--- src/rtl/data_cache.sv ---
// Direct-mapped, write-through, no-write-allocate data cache with one-word lines.
// Read hits complete combinationally; read misses stall while the FSM fills from memory.
module data_cache #(
   parameter int LINES       = 32,
   parameter int MEM_LATENCY = 1
) (
   input  logic        clk,
   input  logic        rst,
   input  logic [31:0] cpu_address,
   input  logic [31:0] cpu_writedata,
   input  logic        cpu_read,
   input  logic        cpu_write,
   output logic [31:0] cpu_readdata,
   output logic        cpu_ready,
   output logic [31:0] mem_address,
   output logic [31:0] mem_writedata,
   output logic        mem_writemem,
   output logic        mem_readmem,
   input  logic [31:0] mem_readdata,
   output logic [31:0] hit_count,
   output logic [31:0] miss_count,
   output logic [1:0]  fsm_state
);

   localparam int IDX = $clog2(LINES);
   localparam int TW  = 32 - IDX;
   localparam int CW  = (MEM_LATENCY > 1) ? $clog2(MEM_LATENCY) : 1;

   typedef enum logic [1:0] {IDLE = 2'd0, FILL = 2'd1, WRITE = 2'd2} state_t;

   // Handshake: a request (cpu_read or cpu_write, write wins) is held stable until
   // the cycle cpu_ready=1; that cycle completes it and the next cycle may start another.
   state_t            state, next_state;
   logic [CW-1:0]     wait_cnt;
   logic [LINES-1:0]  valid;
   logic [TW-1:0]     tag_mem  [LINES];
   logic [31:0]       data_mem [LINES];

   logic [IDX-1:0]    idx;
   logic [TW-1:0]     addr_tag;
   logic              hit;
   logic              hit_inc, miss_inc, fill_done;

   assign idx           = cpu_address[IDX-1:0];
   assign addr_tag      = cpu_address[31:IDX];
   assign hit           = valid[idx] && (tag_mem[idx] == addr_tag);
   assign mem_address   = cpu_address;
   assign mem_writedata = cpu_writedata;
   assign fsm_state     = state;

   always_comb begin
      next_state   = state;
      cpu_ready    = 1'b0;
      cpu_readdata = 32'd0;
      mem_readmem  = 1'b0;
      mem_writemem = 1'b0;
      hit_inc      = 1'b0;
      miss_inc     = 1'b0;
      fill_done    = 1'b0;
      case (state)
         IDLE: begin
            if (cpu_write) begin
               next_state = WRITE;
            end else if (cpu_read) begin
               if (hit) begin
                  cpu_ready    = 1'b1;
                  cpu_readdata = data_mem[idx];
                  hit_inc      = 1'b1;
               end else begin
                  next_state = FILL;
                  miss_inc   = 1'b1;
               end
            end
         end
         FILL: begin
            mem_readmem = 1'b1;
            if (wait_cnt == '0) begin
               fill_done  = 1'b1;
               next_state = IDLE;
            end
         end
         WRITE: begin
            mem_writemem = 1'b1;
            cpu_ready    = 1'b1;
            hit_inc      = hit;
            miss_inc     = !hit;
            next_state   = IDLE;
         end
         default: next_state = IDLE;
      endcase
   end

   always_ff @(posedge clk or posedge rst) begin
      if (rst) begin
         state      <= IDLE;
         wait_cnt   <= '0;
         valid      <= '0;
         hit_count  <= 32'd0;
         miss_count <= 32'd0;
      end else begin
         state <= next_state;
         if (state == IDLE && next_state == FILL)
            wait_cnt <= CW'(MEM_LATENCY - 1);
         else if (state == FILL && wait_cnt != '0)
            wait_cnt <= wait_cnt - 1'b1;
         if (fill_done)
            valid[idx] <= 1'b1;
         if (hit_inc && hit_count != 32'hFFFF_FFFF)
            hit_count <= hit_count + 32'd1;
         if (miss_inc && miss_count != 32'hFFFF_FFFF)
            miss_count <= miss_count + 32'd1;
      end
   end

   // Tag and data arrays carry no reset; the valid bits alone qualify them.
   always_ff @(posedge clk) begin
      if (fill_done) begin
         data_mem[idx] <= mem_readdata;
         tag_mem[idx]  <= addr_tag;
      end else if (state == WRITE && hit) begin
         data_mem[idx] <= cpu_writedata;
      end
   end

endmodule

--- config.mk ---
export PLATFORM = asap7
export DESIGN_NAME = data_cache
export DESIGN_NICKNAME = d
export VERILOG_FILES = /design/src/rtl/data_cache.sv
export SDC_FILE = /design/constraint.sdc
export NUM_CORES = 2
export LEC_CHECK = 0
export ABC_AREA = 1
export BUFFER_PORTS_ARGS = -buffer_cell BUFx3_ASAP7_75t_R
export CORE_ASPECT_RATIO = 2
export CORE_MARGIN = 1
export CORE_UTILIZATION = 63
export CORNER = TC
export DETAILED_ROUTE_END_ITERATION = 10
export PLACE_DENSITY_LB_ADDON = 0.05
export SETUP_SLACK_MARGIN = 5.0
export SLEW_MARGIN = 20
export SYNTH_ARGS = -nofsm -noshare
export SYNTH_HDL_FRONTEND = slang
export SYNTH_SLANG_ARGS = --single-unit
--- constraint.sdc ---
# times in ps, capacitances in fF
create_clock -name clk -period 570 [get_ports clk]
set_input_delay 0 -clock clk [delete_from_list [all_inputs] [get_ports clk]]
set_output_delay 0 -clock clk [all_outputs]
set_load 2 [all_outputs]
==> results.txt <==
The flow ran to the end, but the final reports show violations. The checks that failed: slew limit, setup timing. The share of flip-flops with an asynchronous set or reset was 4.98%. By startpoint and endpoint, the worst setup path is classified as input port to primary output. The via density per instance is 8.12. The worst-case setup slack after placement came out at -27.4 ps.

Routed length per placed instance: 2.98 um. The overall routing resource usage was 17.7%; the final wirelength was 39600 um. The classification of the worst-slack hold path was input port to flop.

By area the synthesized netlist is led by DFFHQNx1, OAI21x1, NOR2x1. The worst path in the final design needs a cycle of 617 ps, including I/O delays and setup. Clock latency on the worst-skew pair, taken at its later pin, is 114 ps.

The worst hold margin came out at 14.4 ps. The cell sitting at the root of the clock tree is a BUFx16f. Combinational logic burns 19.7% of the power. 265 I/O pins were placed. Setup violations remaining at the end of the flow were counted as 21.

The tools report the total count of max-transition violations in the final report as 35. The logs give 0.00760 W for the internal cell power and 256 for the row count. The layout-stage area growth over the synthesis result was 8.77%; the cell depth of the worst hold path was 9. The peak supply drop was 4.23 mV; the placer congestion estimate was 0.608. The worst reg2reg path depth was 23. TritonCTS built the clock tree.

The final count of hold timing violations was 0. The tools report the count of vias placed by the detailed router as 108000. Data arrives at the worst endpoint at 617 ps. The gate count of the mapped netlist is 12100. Sequential elements use 38.7% of the synthesized area. Summing internal, switching and leakage power gives 0.0105 W.

From bottom edge to top edge, the die measures 71.4 um. Following the worst setup path forward leads to its endpoint at cpu_readdata[1]. In this run the tool buffered the top-level ports with 264 buffer cells. Static leakage power: 1530 nW. The warning count from the yosys run is 1, and the number of storage elements in the synthesis netlist is 1987. Headroom to the max-slew limit came out at -17.4%. The switching power came out at 0.00293 W. The clock arrives with 16.9 ps of skew.

The area of the core is 2400 um2, and the actual slew at the worst max-slew pin is 376 ps. After clock tree synthesis, the clock-pin slew on the worst setup and hold paths is 19 ps. The count of maximum capacitance violations is 0, and the average size of a mapped cell is 0.126 um2.

The initial cell density of the core was 63.3%; the clock network power share was 31.8%. The floorplan step defined a die boundary enclosing 2620 um2. The share of the synthesized area in the top cell type is 36.3%. The post-synthesis cell type count is 42.

STA classifies the critical path endpoint as a primary output. The critical path starts at cpu_address[0]. Entering global routing, the biggest net connects 121 pins.

Setup repair after global routing could not meet its margin everywhere. The run gives 1987 as the number of clock sinks seen by CTS. Of the available clock period, the critical path in the final layout requires 108%. Per report_power, the sequential group accounts for 48.5% of the total. The floorplan step set the die width to 36.7 um. The count of H-tree levels built during CTS is 3. For the final critical-path setup slack, the log shows -47.5 ps. With fillers left out, the area of the finished cells amounts to 1650 um2. After synthesis, the most frequently instantiated cells are OAI21x1, DFFHQNx1, NOR2x1. Global routing finished with a remaining overflow of 0.

For this run, design rule violations remaining after detail routing come to 0. The first detailed-routing pass took 7 iterations. The first global-routing pass estimated 57800 um of wire. HPWL after detailed placement: 27100 um. In this run the remaining antenna-violating nets after routing total 0.

Measured on the finished design, the core utilization comes to 68.9%. In the synthesized netlist the dominant register cell turns out to be DFFHQNx1. Based on the critical path, the design can be clocked at up to 1620 MHz.

The clock buffer count from CTS came out at 92. The final net count was 12700. The startpoint identified for the worst register-to-register timing path is tag_mem[27][16]. The number of global-route vias before repair came out at 98300. In this run, the number of DRC markers left after iteration 0 of detailed routing was 1934. Along the worst path, the maximum fanout reaches 105. In this run the register-to-register setup slack is 7 ps.

The switching power as a share of total power is 27.8%. Dominant cell by count in the synthesized netlist: OAI21x1. The cell type with the largest total area after synthesis was DFFHQNx1. The post-route netlist has 17.1% of its cells at a drive strength greater than 1. The run gives 1560 um2 as the total placed instance area. The repair_antennas step left the layout with diodes totalling 0. The tools report the required time of the worst setup path as 570 ps.

The tools report the kind of launch point of the worst setup path as an input port. In this run the critical register-to-register path is captured at data_mem[3][30]. The logs give 3 for the maximum buffer depth of the clock tree and 1520 um2 for the synthesized area.

For this design the ratio of total power to cell area is 6380 nW/um2.
[per-layer routing]
layer | wire, um | track usage [%]
M2 | 11700 | 34.0
M3 | 22900 | 43.9
M4 | 3510 | 2.17
M5 | 1490 | 4.37
M6 | 11 | 0.0353
M7 | 19 | 0.0709
[kinds of logic (layout without fill, tap and decap cells)]
family / after synthesis / after routing / synth area share (%)
other: 1 / 99 / 0.00288
and+or+nand+nor: 2540 / 2540 / 14.9
DFF: 1987 / 1987 / 38.7
buffers and inverters: 2767 / 3253 / 10.9
xor gates and xnor gates: 69 / 69 / 0.730
AOI/OAI and AO/OA: 4707 / 4707 / 34.7
[layout make-up]
cell class,count,area [um2]
Tie cell,99,4.33
Fill cell,12300,745
Multi-Input combinational cell,7316,765
Timing Repair Buffer,1458,152
Clock inverter,28,3.38
Inverter,1625,72.3
Clock buffer,142,47.6
Tap cell,641,18.7
Sequential cell,1987,588
[worst min-delay path by stage]
stage	from	end
after CTS	cpu_address[22]	tag_mem[16][17]
after global placement	cpu_write	fsm_state[1]
after detailed placement	cpu_write	fsm_state[1]
final	cpu_writedata[29]	data_mem[27][29]
after floorplan	cpu_write	fsm_state[1]
after global routing	cpu_writedata[29]	data_mem[27][29]
[repair_timing]
| item | in CTS | in global routing |
|---|---|---|
| hold buffers | 431 | 0 |
| endpoints found under the hold margin | 1988 | 0 |
| pin swaps | 19 | 19 |
| setup buffers | 17 | 27 |
| gates cloned | 2 | 1 |
| setup endpoints to repair | 33 | 227 |
[layout by cell type, fill, tap and decap left out, types with 6 or more instances in the layout]
master / instances
AOI21x1: 412
AO22x1: 490
OAI21x1: 2596
TIEHIx1: 99
NOR2x2: 6
AO21x1: 917
AND5x1: 6
INVx2: 39
OR2x2: 110
DFFHQNx1: 1888
XOR2x2: 66
DFFASRHQNx1: 99
BUFx4f: 11
INVx1: 1581
OR4x1: 55
AO221x1: 34
BUFx6f: 364
NOR2x1: 1769
AND4x1: 6
BUFx12f: 7
BUFx24: 99
NAND2x1: 428
NOR3x1: 17
BUFx3: 608
AND2x2: 49
OA21x2: 249
BUFx10: 65
NAND3x1: 19
BUFx2: 441
INVx3: 15
AND3x1: 64
[flip-flops by register name, summed over array words and instances, names as in the netlist]
signal and flops:
valid 32, tag_mem 864, wait_cnt 1, hit_count 32
fsm_state 2, data_mem 1024, miss_count 32
[per-stage QoR]
| step | cells | TNS (ps) |
|---|---|---|
| after floorplan | 12200 | 0 |
| after global placement | 12700 | -7070 |
| after detailed placement | 12700 | -11119 |
| after CTS | 13300 | -402 |
| after global routing | 13300 | -351 |
| final | 13300 | -217 |
[critical path, stage by stage]
cell	delay [ps]
BUFx12	20
BUFx10	37
NOR2x1	53
BUFx3	39
BUFx3	32
BUFx10	35
AO22x1	79
OA21x2	27
OR2x2	24
AOI221x1	26
AND5x1	54
NOR2x1	21
BUFx3	24
[power by group through the flow]
stage	Clock (W)	Sequential, W	Combinational (W)
global placement	0	0.00525	0.00195
global route	0.00345	0.00512	0.00217
CTS	0.00334	0.00512	0.00206
detailed placement	0	0.00526	0.00198
floorplan	0	0.00523	0.00172
finish	0.00335	0.00511	0.00208
(Power assumes the default switching activity.)
